`src/rtl/gate_counter_pkg.sv`:
```
// Shared definitions for the gate counter: FSM state encoding, range codes
// and the decade limit used by each BCD digit.
package gate_counter_pkg;

    typedef enum logic [1:0] {
        IDLE  = 2'd0,
        COUNT = 2'd1,
        LATCH = 2'd2,
        CLEAR = 2'd3
    } state_t;

    localparam logic [1:0] RANGE_1HZ   = 2'b01;
    localparam logic [1:0] RANGE_10HZ  = 2'b10;
    localparam logic [1:0] RANGE_100HZ = 2'b11;

    localparam logic [3:0] DIGIT_MAX = 4'd9;

endpackage

```
`src/rtl/gate_counter_bcd_digit.sv`:
```
// One decade (0-9) of the BCD counter. The carry output is combinational so
// a whole chain of digits can advance on the same clock edge.
module bcd_digit
    import gate_counter_pkg::*;
(
    input  logic       clk,
    input  logic       rst,
    input  logic       clr,
    input  logic       en,
    input  logic       hold,
    output logic [3:0] q,
    output logic       carry
);

    // hold freezes the digit when the whole counter is saturated at all nines
    always_ff @(posedge clk) begin
        if (!rst) begin
            q <= 4'd0;
        end else if (clr) begin
            q <= 4'd0;
        end else if (en && !hold) begin
            q <= (q == DIGIT_MAX) ? 4'd0 : q + 4'd1;
        end
    end

    assign carry = en && (q == DIGIT_MAX);

endmodule

```
`src/rtl/gate_counter.sv`:
```
// Counts synchronised rising edges of sig_in while the gate window is open and
// latches the result as packed BCD with range and overflow on the gate's fall.
module gate_counter
    import gate_counter_pkg::*;
#(
    parameter int DIGITS      = 4,
    parameter int SYNC_STAGES = 2
) (
    input  logic                  clk,
    input  logic                  rst,
    input  logic                  sig_in,
    input  logic                  gate_in,
    input  logic                  sel_ok,
    input  logic [1:0]            range_flag,
    output logic [4*DIGITS-1:0]   bcd_out,
    output logic [1:0]            range_out,
    output logic                  ovf,
    output logic                  valid,
    output logic                  busy
);

    logic [SYNC_STAGES-1:0] sig_sync;
    logic [SYNC_STAGES-1:0] gate_sync;
    logic                   sig_prev;
    logic                   gate_prev;
    logic                   sig_rise;
    logic                   gate_rise;
    logic                   gate_fall;

    state_t                 state;
    state_t                 next_state;
    logic                   counter_clr;
    logic                   latch_en;
    logic                   count_en;
    logic                   saturate;
    logic                   ovf_sticky;
    logic [4*DIGITS-1:0]    count;

    always_ff @(posedge clk) begin
        if (!rst) begin
            sig_sync  <= '0;
            gate_sync <= '0;
            sig_prev  <= 1'b0;
            gate_prev <= 1'b0;
        end else begin
            sig_sync  <= {sig_sync[SYNC_STAGES-2:0], sig_in};
            gate_sync <= {gate_sync[SYNC_STAGES-2:0], gate_in};
            sig_prev  <= sig_sync[SYNC_STAGES-1];
            gate_prev <= gate_sync[SYNC_STAGES-1];
        end
    end

    assign sig_rise  = sig_sync[SYNC_STAGES-1] && !sig_prev;
    assign gate_rise = gate_sync[SYNC_STAGES-1] && !gate_prev;
    assign gate_fall = !gate_sync[SYNC_STAGES-1] && gate_prev;

    always_ff @(posedge clk) begin
        if (!rst) begin
            state <= IDLE;
        end else begin
            state <= next_state;
        end
    end

    // Losing sel_ok mid-window wins over a coincident gate fall: nothing is latched
    always_comb begin
        next_state = state;
        case (state)
            IDLE:    if (gate_rise && sel_ok) next_state = COUNT;
            COUNT: begin
                if (!sel_ok) begin
                    next_state = CLEAR;
                end else if (gate_fall) begin
                    next_state = LATCH;
                end
            end
            LATCH:   next_state = CLEAR;
            CLEAR:   next_state = IDLE;
            default: next_state = IDLE;
        endcase
    end

    always_comb begin
        busy        = (state == COUNT);
        latch_en    = (state == LATCH);
        counter_clr = (state == IDLE) || (state == CLEAR);
    end

    assign count_en = (state == COUNT) && sig_rise;

    for (genvar i = 0; i < DIGITS; i++) begin : g_digit
        logic en_i;
        logic carry_i;
        if (i == 0) begin : g_first
            assign en_i = count_en;
        end else begin : g_next
            assign en_i = g_digit[i-1].carry_i;
        end
        bcd_digit u_digit (
            .clk   (clk),
            .rst   (rst),
            .clr   (counter_clr),
            .en    (en_i),
            .hold  (saturate),
            .q     (count[4*i +: 4]),
            .carry (carry_i)
        );
    end

    // A carry out of the top digit means the count is already all nines
    assign saturate = g_digit[DIGITS-1].carry_i;

    always_ff @(posedge clk) begin
        if (!rst) begin
            ovf_sticky <= 1'b0;
        end else if (state == CLEAR) begin
            ovf_sticky <= 1'b0;
        end else if (saturate) begin
            ovf_sticky <= 1'b1;
        end
    end

    always_ff @(posedge clk) begin
        if (!rst) begin
            bcd_out   <= '0;
            range_out <= 2'b00;
            ovf       <= 1'b0;
            valid     <= 1'b0;
        end else begin
            valid <= latch_en;
            if (latch_en) begin
                bcd_out   <= count;
                range_out <= range_flag;
                ovf       <= ovf_sticky;
            end
        end
    end

endmodule
```
`config.mk`:
```
export PLATFORM = asap7
export DESIGN_NAME = gate_counter
export DESIGN_NICKNAME = d
export VERILOG_FILES = /design/src/rtl/gate_counter_pkg.sv /design/src/rtl/gate_counter_bcd_digit.sv /design/src/rtl/gate_counter.sv
export SDC_FILE = /design/constraint.sdc
export NUM_CORES = 1
export LEC_CHECK = 0
export BUFFER_PORTS_ARGS = -buffer_cell BUFx2_ASAP7_75t_R
export CAP_MARGIN = 20
export CORE_MARGIN = 1
export CORE_UTILIZATION = 30
export CORNER = WC
export CTS_BUF_LIST = BUFx16f_ASAP7_75t_R
export CTS_CLUSTER_SIZE = 24
export DETAILED_ROUTE_END_ITERATION = 8
export SYNTH_ARGS = -nofsm -noshare
export SYNTH_HDL_FRONTEND = slang
export SYNTH_HIERARCHICAL = 1
export SYNTH_MINIMUM_KEEP_SIZE = 0
export SYNTH_SLANG_ARGS = --single-unit
```
`constraint.sdc`:
```
# times in ps, capacitances in fF
create_clock -name clk -period 1750 [get_ports clk]
set_input_delay 437.5 -clock clk [delete_from_list [all_inputs] [get_ports clk]]
set_output_delay 437.5 -clock clk [all_outputs]
set_load 5 [all_outputs]
```
# Yosys cells after proc, flatten, opt, wreduce, memory -nomap -nowiden
# Cells that the tools add are included.
# classes
n_eq_ne,9
muxes,8
reduce_logical,22
n_addsub,4
bitwise,1
# op_table
op,count
$add A4 B1 Y4 const B,4
$eq A4 B4 Y1 const B,4
$mux W4,4
$logic_and A1 B1 Y1,13
$pmux W2 S4,1
$mux W2,3
$eq A2 B2 Y1 const B,2
$logic_not A1 Y1,4
$reduce_or A2 Y1,2
$ne A3 B2 Y1 const B,1
$eq A2 B1 Y1 const B,1
$logic_not A2 Y1,1
$ne A2 B2 Y1 const B,1
$reduce_and A2 Y1,1
$logic_or A1 B1 Y1,1
$not A1 Y1,1
# totals
register_bits,45
out_inout_bits,21
word_cells,58

# Longest topological paths before layout
# Gate-level depths: netlist of the first run.
# logic_depth
depth_word,9
mapped_depth,12
depth_no_buf,10

# Hierarchy
# Netlist of the first run, hierarchy kept.
# modules_own_cells
module,area_each_um2,cells_per_inst,n_inst
gate_counter,19.158,143,1
bcd_digit,3.280,26,4

# Least setup slack after synthesis of the first run
# OpenSTA, ideal clock, no wires.
# synth_path
path_type,register to register
startpoint,reg state[0]
endpoint,reg g_digit[0].u_digit.q[3]
stages_incl_launch_ff,13
period_less_slack_ps,737.1
t_required_ps,1742.1
path_buffers,2
slack_ps,1012.9
setup_time_ps,7.9
t_arrival_ps,729.2
cell_sequence,DFFHQNx1 -> INVx3 -> BUFx6f -> AND2x2 -> AND3x1 -> AND5x1 -> AND5x1 -> AND5x1 -> AND5x1 -> OR4x1 -> NOR2x1 -> OA211x2 -> BUFx6f
# synth_between
elab_chain_cells,8
word_cells_on_any_way,12
# synth_lines
item,line,source
start: declaration,gate_counter.sv:30,state_t state;
start signal: assignment,gate_counter.sv:61,state <= next_state;
$eq A2 B1 Y1,n/a,
via busy,gate_counter.sv:19,output logic busy
$logic_and A1 B1 Y1,gate_counter.sv:89,assign count_en = (state == COUNT) && sig_rise;
via count_en,gate_counter.sv:34,logic count_en;
$logic_and A1 B1 Y1,gate_counter_bcd_digit.sv:26,assign carry = en && (q == DIGIT_MAX);
via g_digit[0].carry_i,gate_counter.sv:93,logic carry_i;
$logic_and A1 B1 Y1,gate_counter_bcd_digit.sv:26,
via g_digit[1].carry_i,gate_counter.sv:93,
$logic_and A1 B1 Y1,gate_counter_bcd_digit.sv:26,
via g_digit[2].carry_i,gate_counter.sv:93,
$logic_and A1 B1 Y1,gate_counter_bcd_digit.sv:26,
via g_digit[3].carry_i,gate_counter.sv:93,
$logic_not A1 Y1,gate_counter_bcd_digit.sv:21,end else if (en && !hold) begin
$logic_and A1 B1 Y1,gate_counter_bcd_digit.sv:21,
end signal: assignment,gate_counter_bcd_digit.sv:22,q <= (q == DIGIT_MAX) ? 4'd0 : q + 4'd1;
end: declaration,gate_counter_bcd_digit.sv:11,"output logic [3:0] q,"
# The timed path passes the listed nets, and every way through them passes these cells.
# A chain may end at the register's enable or synchronous reset.

# Worst setup path after layout of the first run
# layout_path
startpoint,reg state[1]
endpoint,reg g_digit[0].u_digit.q[2]
# layout_between
elab_chain_cells,8
word_cells_on_any_way,12
# layout_lines
item,line
$eq A2 B1 Y1,gate_counter.sv:89
$logic_and A1 B1 Y1,gate_counter.sv:89
via count_en,gate_counter.sv:34
$logic_and A1 B1 Y1,gate_counter_bcd_digit.sv:26
via g_digit[0].carry_i,gate_counter.sv:93
$logic_and A1 B1 Y1,gate_counter_bcd_digit.sv:26
via g_digit[1].carry_i,gate_counter.sv:93
$logic_and A1 B1 Y1,gate_counter_bcd_digit.sv:26
via g_digit[2].carry_i,gate_counter.sv:93
$logic_and A1 B1 Y1,gate_counter_bcd_digit.sv:26
via g_digit[3].carry_i,gate_counter.sv:93
$logic_not A1 Y1,gate_counter_bcd_digit.sv:21
$logic_and A1 B1 Y1,gate_counter_bcd_digit.sv:21
# The timed path passes the listed nets, and every way through them passes these cells.

==> run_results.csv, run 1 <==
group,metric,value,unit
run_status,status,"finished clean",
finish,layout_commonest_cell,"INVx1",
synthesis,synth.avg_cell_area,0.131,sq um
clock_network,cts-htree-levels,2,
synthesis,yosysWarnings,36,
place,dpl_cell_area,32.2,sq um
timing,period_needed,782,ps
clock_network,cts.sinks,45,
finish,finish.net_count,255,
finish,final_cell_mix,"INVx1 (52), DFFHQNx1 (45), BUFx2 (27), OA211x2 (24), OR3x1 (23)",
timing,tns,0,ps
synthesis,ys_seq_area_share,40.7,%
drt,wl_m2,202,um
synthesis,synth_compound_area_share,15.5,%
global_route,grt_max_degree,34,
synthesis,synth-xor-area-share,4.16,%
clock_network,ctsResizeCount,0,
pwr,p_leak,465,nW
clock_network,path_clk_slew,16,ps
synthesis,synth_comb_area_leader,"buffers and inverters",
timing,report.final.slew_viol_count,0,
synthesis,synth_fp_nets,254,
global_route,grt_pass1_vias,1789,
finish,num_antenna_cells,0,
synthesis,netlist_instances,247,
die,die-area,153,sq um
timing,rsz0062_at_grt,"no",
timing,layout_worst_path_cycle_share,44.7,%
die,coreArea,106,sq um
drt,drc_errors,0,
drt,wl,481,um
place,place_hpwl,346,um
pwr,ir_worst_vdd,0.000653,V
setup_path,endpoint_kind,"flop",
drt,wl_per_cell,1.48,um
synthesis,synth-adder-area-share,0,%
clock_network,hold_buffers,0,
finish,area_growth,5.87,%
drt,drt_iter0_drc,47,
place,place_ws,967,ps
synthesis,synth_area,32.3,sq um
run,maxCapViolCount,0,
timing,slew_headroom,28.0,%
global_route,grt_first_pass_wirelength,799,um
timing,hold_violations,0,
synthesis,synth_simple_gate_area_share,19.3,%
clock_network,cts_tree,"done",
clock_network,clk_path_buf_depth,2,
timing,worstMarginPinSlew,230,ps
timing,setup_viol,0,
setup_path,critPathRequiredTime,1800,ps
setup_path,critPathKind,"flop to flop",
clock_network,cts_setup_buffers,0,
clock_network,numCtsBuffers,5,
setup_path,crit_fanout,23,
global_route,globalRoute.totalOverflow,0,
synthesis,synth_cell_type_count,21,
drt,m3_length,234,um
timing,finalWorstSetupSlack,968,ps
place,place_congestion,0.529,
global_route,grt_use_total,4.02,%
finish,finalInstanceArea,34.2,sq um
pwr,power_density,1860,nW/um^2
drt,wl_m4,28,um
die,rows,38,
die,start_util,30.5,%
drt,vias,1846,
place,numPortBuffers,27,
drt,via_per_inst,5.68,
die,pin_count,28,
die,die_w,12.4,um
clock_network,clk_latency,56,ps
clock_network,clockRootBuffer,"BUFx16f",
drt,dr.pass1.iters,3,
setup_path,start_kind,"flop",
hold_path,hold_class,"flop to flop",
die,die_h,12.4,um
finish,layout-drive-gt1-share,35.7,%
timing,finalClockSkew,3.19,ps
synthesis,ys_seq_elements,45,
drt,drtAntennaViolNets,0,
timing,max_freq,1.28,GHz
setup_path,cp_data_arrival_time,832,ps
-- final cells by class --
type                            instances  area [sq um]
Multi-Input combinational cell        118          12.6
Timing Repair Buffer                   27          1.97
Fill cell                             511          71.6
Sequential cell                        45          13.1
Clock inverter                          2        0.0875
Clock buffer                            6          1.92
Inverter                               51          2.26
Tap cell                               76          2.22
-- worst paths after layout --
path	cells past startpoint	end	start	slack (ps)
setup / recovery	9	g_digit[0].u_digit/q[2]	state[1]	968
hold / removal	2	sig_sync[1]	sig_sync[0]	91
setup reg to reg	9	g_digit[0].u_digit/q[2]	state[1]	968
hold reg to reg	2	sig_sync[1]	sig_sync[0]	91
-- layer usage --
layer	GRT usage, %	part of all wire (%)
M7	0	0
M6	0	0
M5	1.36	3.3
M4	1.79	5.8
M3	8.01	49
M2	8.51	42
-- per-stage QoR --
stage | util, % | hold WS, ps | instances | total power [W]
detailed placement | 30.4 | 91.5 | 317 | 0.0000365
floorplan | - | 90.0 | 247 | 0.0000376
global route | 32.3 | 93.3 | 325 | 0.0000653
global placement | 30.4 | 90.1 | 317 | 0.0000365
finish | 32.3 | 90.8 | 325 | 0.0000636
CTS | 32.3 | 91.6 | 325 | 0.0000641
-- state kept, by name, indices dropped and copies added (netlist names) --
signal             cells
sig_sync               2
sig_prev               1
valid                  1
ovf_sticky             1
range_out              2
bcd_out               16
state                  2
ovf                    1
gate_sync              2
g_digit.u_digit/q     16
gate_prev              1
-- logic make-up (layout without fill, tap and decap cells) --
kind of cell / Yosys count / in the layout
buf+inv: 84 / 86
simple gates: 68 / 68
flops: 45 / 45
compound gates: 42 / 42
xor+xnor: 8 / 8
-- synth_stat cells, drive strengths merged --
cell type	n	share of area [%]
AND2	21	5.7
AND5	4	1.4
NOR2	5	1.4
XOR2	4	2.2
OA21	6	1.9
OR5	4	1.4
NAND2	1	0.27
OA211	24	8.7
OR4	4	1.3
AO221	1	0.45
AOI211	4	2.2
INV	51	7.0
BUF	33	13
AND3	6	1.6
DFFHQN	45	41
OR3	23	6.2
XNOR2	4	2.0
OAI21	5	1.8
AO21	2	0.54
-- where the power goes --
group | total, W | switching, W | internal (W) | leakage, nW
Combinational | 0.00000864 | 0.00000481 | 0.00000353 | 306
Clock | 0.0000279 | 0.00000922 | 0.0000186 | 43.1
Sequential | 0.0000271 | 0.000000733 | 0.0000262 | 116
Total | 0.0000636 | 0.0000148 | 0.0000484 | 465
-- worst max-delay path, cell delays in order (launching register included) --
cell and delay [ps]:
DFFHQNx1 172, AND2x2 67, AND3x1 44, AND5x1 67, AND5x1 67, AND5x1 68, AND5x1 136, OR4x1 66
XNOR2x2 57, AND2x2 29
Power figures use the tool's default switching activity.
==> run 2: changes to the inputs <==
==> constraint.sdc (replaced) <==
# times in ps, capacitances in fF
create_clock -name clk -period 739 [get_ports clk]
set_input_delay 184.75 -clock clk [delete_from_list [all_inputs] [get_ports clk]]
set_output_delay 184.75 -clock clk [all_outputs]
set_load 5 [all_outputs]
==> run 2 against run 1 <==
Net effect:
- wire length increased by 1.9%
- global-route usage about the same
- highest routed layer unchanged
- non-clock buffer count up 3
- power rose by 130%
- largest power group is now sequential cells
- first-iteration DRC count fell by 17%
- utilization barely moved
- register-to-register slack worse by 920 ps
- cell area hardly changed
==> run_results.csv, run 2 (synthesis gave the netlist of run 1 again) <==
group,metric,value,unit
run_status,status,"finished clean",
setup_path,start_kind,"flop",
place,numPortBuffers,27,
clock_network,hold_buffers,0,
die,die-area,153,sq um
finish,area_growth,5.78,%
clock_network,clk_path_buf_depth,2,
setup_path,critical_path.startpoint,"state[0]",
timing,report.final.slew_viol_count,0,
clock_network,numCtsBuffers,5,
die,die_w,12.4,um
drt,drtAntennaViolNets,0,
clock_network,cts-htree-levels,2,
place,place_congestion,0.520,
timing,finalWorstSetupSlack,46.1,ps
pwr,ir_worst_vdd,0.00142,V
finish,num_antenna_cells,0,
drt,via_per_inst,5.70,
clock_network,cts_setup_buffers,0,
hold_path,hold_start,"sig_sync[0]",
drt,drt_iter0_drc,39,
global_route,grt_first_pass_wirelength,786,um
timing,setup_viol,0,
run,maxCapViolCount,0,
setup_path,rrSetupSlack,46,ps
timing,hold_violations,0,
timing,max_freq,1.44,GHz
finish,finish.net_count,258,
timing,tns,0,ps
setup_path,critPathKind,"flop to flop",
global_route,globalRoute.totalOverflow,0,
clock_network,cts.sinks,45,
global_route,grt_use_total,4.06,%
setup_path,r2r-start,"state[0]",
timing,finalClockSkew,3.49,ps
finish,seqCellArea,13.1,sq um
die,coreArea,106,sq um
setup_path,rr_endpoint,"g_digit[0].u_digit/q[2]",
die,pin_count,28,
finish,fill_cells,508,
clock_network,path_clk_slew,16,ps
timing,worstMarginPinSlew,158,ps
die,rows,38,
clock_network,clockRootBuffer,"BUFx16f",
finish,layout_commonest_cell,"INVx1",
drt,wl_per_cell,1.49,um
timing,slew_headroom,50.6,%
timing,period_needed,693,ps
setup_path,endpoint_kind,"flop",
clock_network,ctsResizeCount,0,
pwr,power_density,4190,nW/um^2
clock_network,clk_latency,56,ps
setup_path,cp_data_arrival_time,743,ps
pwr,p_leak,464,nW
setup_path,worstSetupEndpoint,"g_digit[0].u_digit/q[2]",
finish,reg_top3,"bcd_out: 16 flops, g_digit.u_digit/q: 16 flops",
finish,layout-drive-gt1-share,36.9,%
die,start_util,30.5,%
timing,rsz0062_at_grt,"no",
setup_path,crit_fanout,15,
timing,layout_worst_path_cycle_share,93.8,%
drt,dr.pass1.iters,3,
setup_path,rr_worst_depth,10,
drt,vias,1869,
die,die_h,12.4,um
setup_path,critPathRequiredTime,789,ps
hold_path,hold_class,"flop to flop",
global_route,grt_max_degree,34,
clock_network,cts_tree,"done",
global_route,grt_pass1_vias,1760,
place,place_ws,49.3,ps
finish,multi_input_area,12.6,sq um
finish,final_cell_mix,"INVx1 (51), DFFHQNx1 (45), BUFx2 (30), OA211x2 (24), OR3x1 (23)",
place,place_hpwl,343,um
drt,wl,490,um
drt,drc_errors,0,
## run 2: cell types whose count changed in the layout (fill, tap and decap cells not counted), sizes merged
cell  delta
BUF      +2
INV      +1
## run 2: how the worst min path moves through the flow
stage,to,slack [ps],cells past startpoint
after CTS,gate_sync[1],91,2
after global routing,sig_sync[1],93,2
after detailed placement,gate_sync[1],91,2
final,sig_sync[1],91,2
after global placement,gate_sync[1],90,2
after floorplan,gate_sync[1],90,2
## run 2: metal layers
metal | share of wire [%] | vias to the layer above | wire length, um | track usage [%]
M2 | 42 | 992 | 206 | 8.65
M7 | 0 | - | 0 | 0
M4 | 5.5 | 22 | 27 | 1.68
M6 | 0 | 0 | 0 | 0
M5 | 4.1 | 0 | 20 | 1.80
M1 | - | 790 | - | -
M3 | 48 | 65 | 235 | 7.83
## run 2: area by class of cell
cell class	instances	share of cell area (%)
well taps	76	6.49
flip-flops and latches	45	38.4
inverters	51	6.62
clock buffers	5	4.70
multi-input cells	118	36.9
clock inverters	3	0.470
repair buffers	30	6.40
## run 2: through the flow
step,std cells,total power (W),area [sq um],util (%),hold slack [ps]
final,328,0.000143,34.1,32.3,90.8
after global routing,328,0.000147,34.1,32.3,92.9
after CTS,328,0.000144,34.1,32.3,91.2
after detailed placement,320,0.0000861,32.4,30.6,90.9
after global placement,320,0.0000860,32.4,30.6,90.4
after floorplan,247,0.0000882,32.3,-,90.0
## run 2: critical path: stages (launching register included)
cell	delay, ps
DFFHQNx1	104
INVx3	19
AND2x2	39
AND3x1	43
AND5x1	67
AND5x1	70
AND5x1	69
AND5x1	124
OR4x1	63
XNOR2x2	57
AND2x2	29
## run 2: power breakdown
group          internal (W)  switching, W
Sequential        0.0000621    0.00000106
Clock             0.0000372     0.0000215
Combinational    0.00000852     0.0000122
Total              0.000108     0.0000348
==> run 3: changes to the inputs <==
--- a/config.mk
+++ b/config.mk
@@ -13,6 +13,8 @@
 export CTS_BUF_LIST = BUFx16f_ASAP7_75t_R
 export CTS_CLUSTER_SIZE = 24
 export DETAILED_ROUTE_END_ITERATION = 8
+export GPL_ROUTABILITY_DRIVEN = 0
+export SLEW_MARGIN = 20
 export SYNTH_ARGS = -nofsm -noshare
 export SYNTH_HDL_FRONTEND = slang
 export SYNTH_HIERARCHICAL = 1
==> constraint.sdc (replaced) <==
# times in ps, capacitances in fF
create_clock -name clk -period 720 [get_ports clk]
set_input_delay 180 -clock clk [delete_from_list [all_inputs] [get_ports clk]]
set_output_delay 180 -clock clk [all_outputs]
set_load 5 [all_outputs]
==> run 3 against run 2 <==
Net effect:
- global-route usage down 0.057 points
- sequential power increased by 3%
- cell count shrank 0.30%
- fmax rose by 5.4%
- die area stayed put
- critical path type unchanged
- critical endpoint unchanged
==> run_results.csv, run 3 (synthesis gave the netlist of run 1 again) <==
group,metric,value,unit
finish,layout_commonest_cell,"INVx1",
timing,tns,0,ps
timing,whs,90.7,ps
clock_network,cts.sinks,45,
global_route,grt_first_pass_wirelength,790,um
place,place_hpwl,345,um
drt,via_per_inst,5.80,
die,die-area,153,sq um
die,rows,38,
drt,dr.pass1.iters,2,
setup_path,crit_slowest_cell,"AND5x2",
die,start_util,30.5,%
global_route,globalRoute.totalOverflow,0,
setup_path,critPathKind,"flop to flop",
finish,num_antenna_cells,0,
place,numPortBuffers,27,
clock_network,clockRootBuffer,"BUFx16f",
clock_network,cts_tree,"done",
die,pin_count,28,
timing,hold_violations,0,
setup_path,crit_top_cell,"AND5x1",
run_status,status,"finished clean",
finish,multi_input_area,12.8,sq um
clock_network,ctsResizeCount,0,
finish,seqCellArea,13.1,sq um
timing,rsz0062_at_grt,"no",
finish,layout-drive-gt1-share,36.3,%
setup_path,cp_top_family,"simple AND/OR/NAND/NOR gates",
timing,setup_viol,0,
timing,finalClockSkew,2.69,ps
drt,drtAntennaViolNets,0,
setup_path,crit_fanout,17,
timing,worstMarginPinSlew,149,ps
pwr,power_density,4270,nW/um^2
global_route,grt_pass1_vias,1759,
die,die_w,12.4,um
setup_path,worstPathCellList,"INVx3 > AND2x2 > AND3x1 > AND5x1 > AND5x1 > AND5x1 > AND5x2 > OR4x1 > XNOR2x2 > AND2x2",
clock_network,clk_latency,56,ps
die,die_h,12.4,um
clock_network,path_clk_slew,15,ps
drt,wl,487,um
pwr,p_leak,462,nW
clock_network,numCtsBuffers,5,
finish,fill_cells,504,
drt,vias,1897,
global_route,grt_max_degree,34,
clock_network,cts-htree-levels,2,
hold_path,hold_class,"flop to flop",
pwr,ir_worst_vdd,0.00167,V
global_route,grt_use_total,4.01,%
setup_path,start_kind,"flop",
timing,period_needed,657,ps
finish,finish.net_count,257,
timing,layout_worst_path_cycle_share,91.3,%
setup_path,cp_data_arrival_time,707,ps
drt,wl_per_cell,1.49,um
drt,drc_errors,0,
finish,final_cell_mix,"INVx1 (53), DFFHQNx1 (45), BUFx2 (29), OA211x2 (24), OR3x1 (23)",
finish,area_growth,6.01,%
clock_network,hold_buffers,0,
timing,max_freq,1.52,GHz
setup_path,critPathMaxStageDelay,103,ps
clock_network,cts_setup_buffers,0,
setup_path,cp_num_buf_inv,1,
finish,reg_top3,"bcd_out: 16 flops, g_digit.u_digit/q: 16 flops",
setup_path,endpoint_kind,"flop",
clock_network,clk_path_buf_depth,2,
timing,slew_headroom,53.5,%
setup_path,critPathRequiredTime,770,ps
run,maxCapViolCount,0,
drt,drt_iter0_drc,19,
timing,report.final.slew_viol_count,0,
die,coreArea,106,sq um
==> run 3: changes by cell type in the layout (fill, tap and decap cells not counted), sizes merged <==
cell and delta:
BUF -1
==> run 3: worst paths after layout <==
kind / from / end / slack (ps) / cells past startpoint
max reg2reg: state[0] / g_digit[0].u_digit/q[2] / 63 / 10
min: sig_sync[0] / sig_sync[1] / 91 / 2
max: state[0] / g_digit[0].u_digit/q[2] / 63 / 10
min reg2reg: sig_sync[0] / sig_sync[1] / 91 / 2
==> run 3: power breakdown <==
group          internal [W]  switching [W]   total, W  leakage (nW)
clock             0.0000380      0.0000215  0.0000596          36.4
combinational    0.00000874      0.0000125  0.0000215           310
sequential        0.0000638     0.00000106  0.0000650           116
==> run 3: final cells by class <==
cell class              instances  share of cell area, %
flip-flops and latches         45                   38.3
multi-input cells             118                   37.3
inverters                      51                   6.60
well taps                      76                   6.48
repair buffers                 29                   6.18
clock buffers                   5                   4.69
clock inverters                 3                  0.383
==> run 3: per-layer routing <==
layer	GRT usage, %	share of wire (%)	wire length (um)	up-vias
M5	1.52	2.9	14	0
M3	7.06	45	219	81
M2	9.28	43	211	1010
M4	1.92	8.6	42	17
M7	0	0	0	-
M6	0	0	0	0
M1	-	-	-	789
==> run 3: worst register-to-register path, delay by kind of cell, from the launching register on <==
family                    cells  stage delay [ps]
DFF                           1              102
buffers and inverters         1               19
xor gates and xnor gates      1               56
and+or+nand+nor               8              475
==> run 3: stage by stage <==
step	utilization, %	total power [W]	setup WS [ps]	instances	cell area [sq um]
final	32.3	0.000146	62.8	327	34.2
after global routing	32.3	0.000150	44.4	327	34.2
after CTS	32.3	0.000147	63.7	327	34.2
after detailed placement	30.7	0.0000883	66.4	319	32.5
after global placement	30.7	0.0000882	74.9	319	32.5
after floorplan	-	0.0000905	18.6	247	32.5
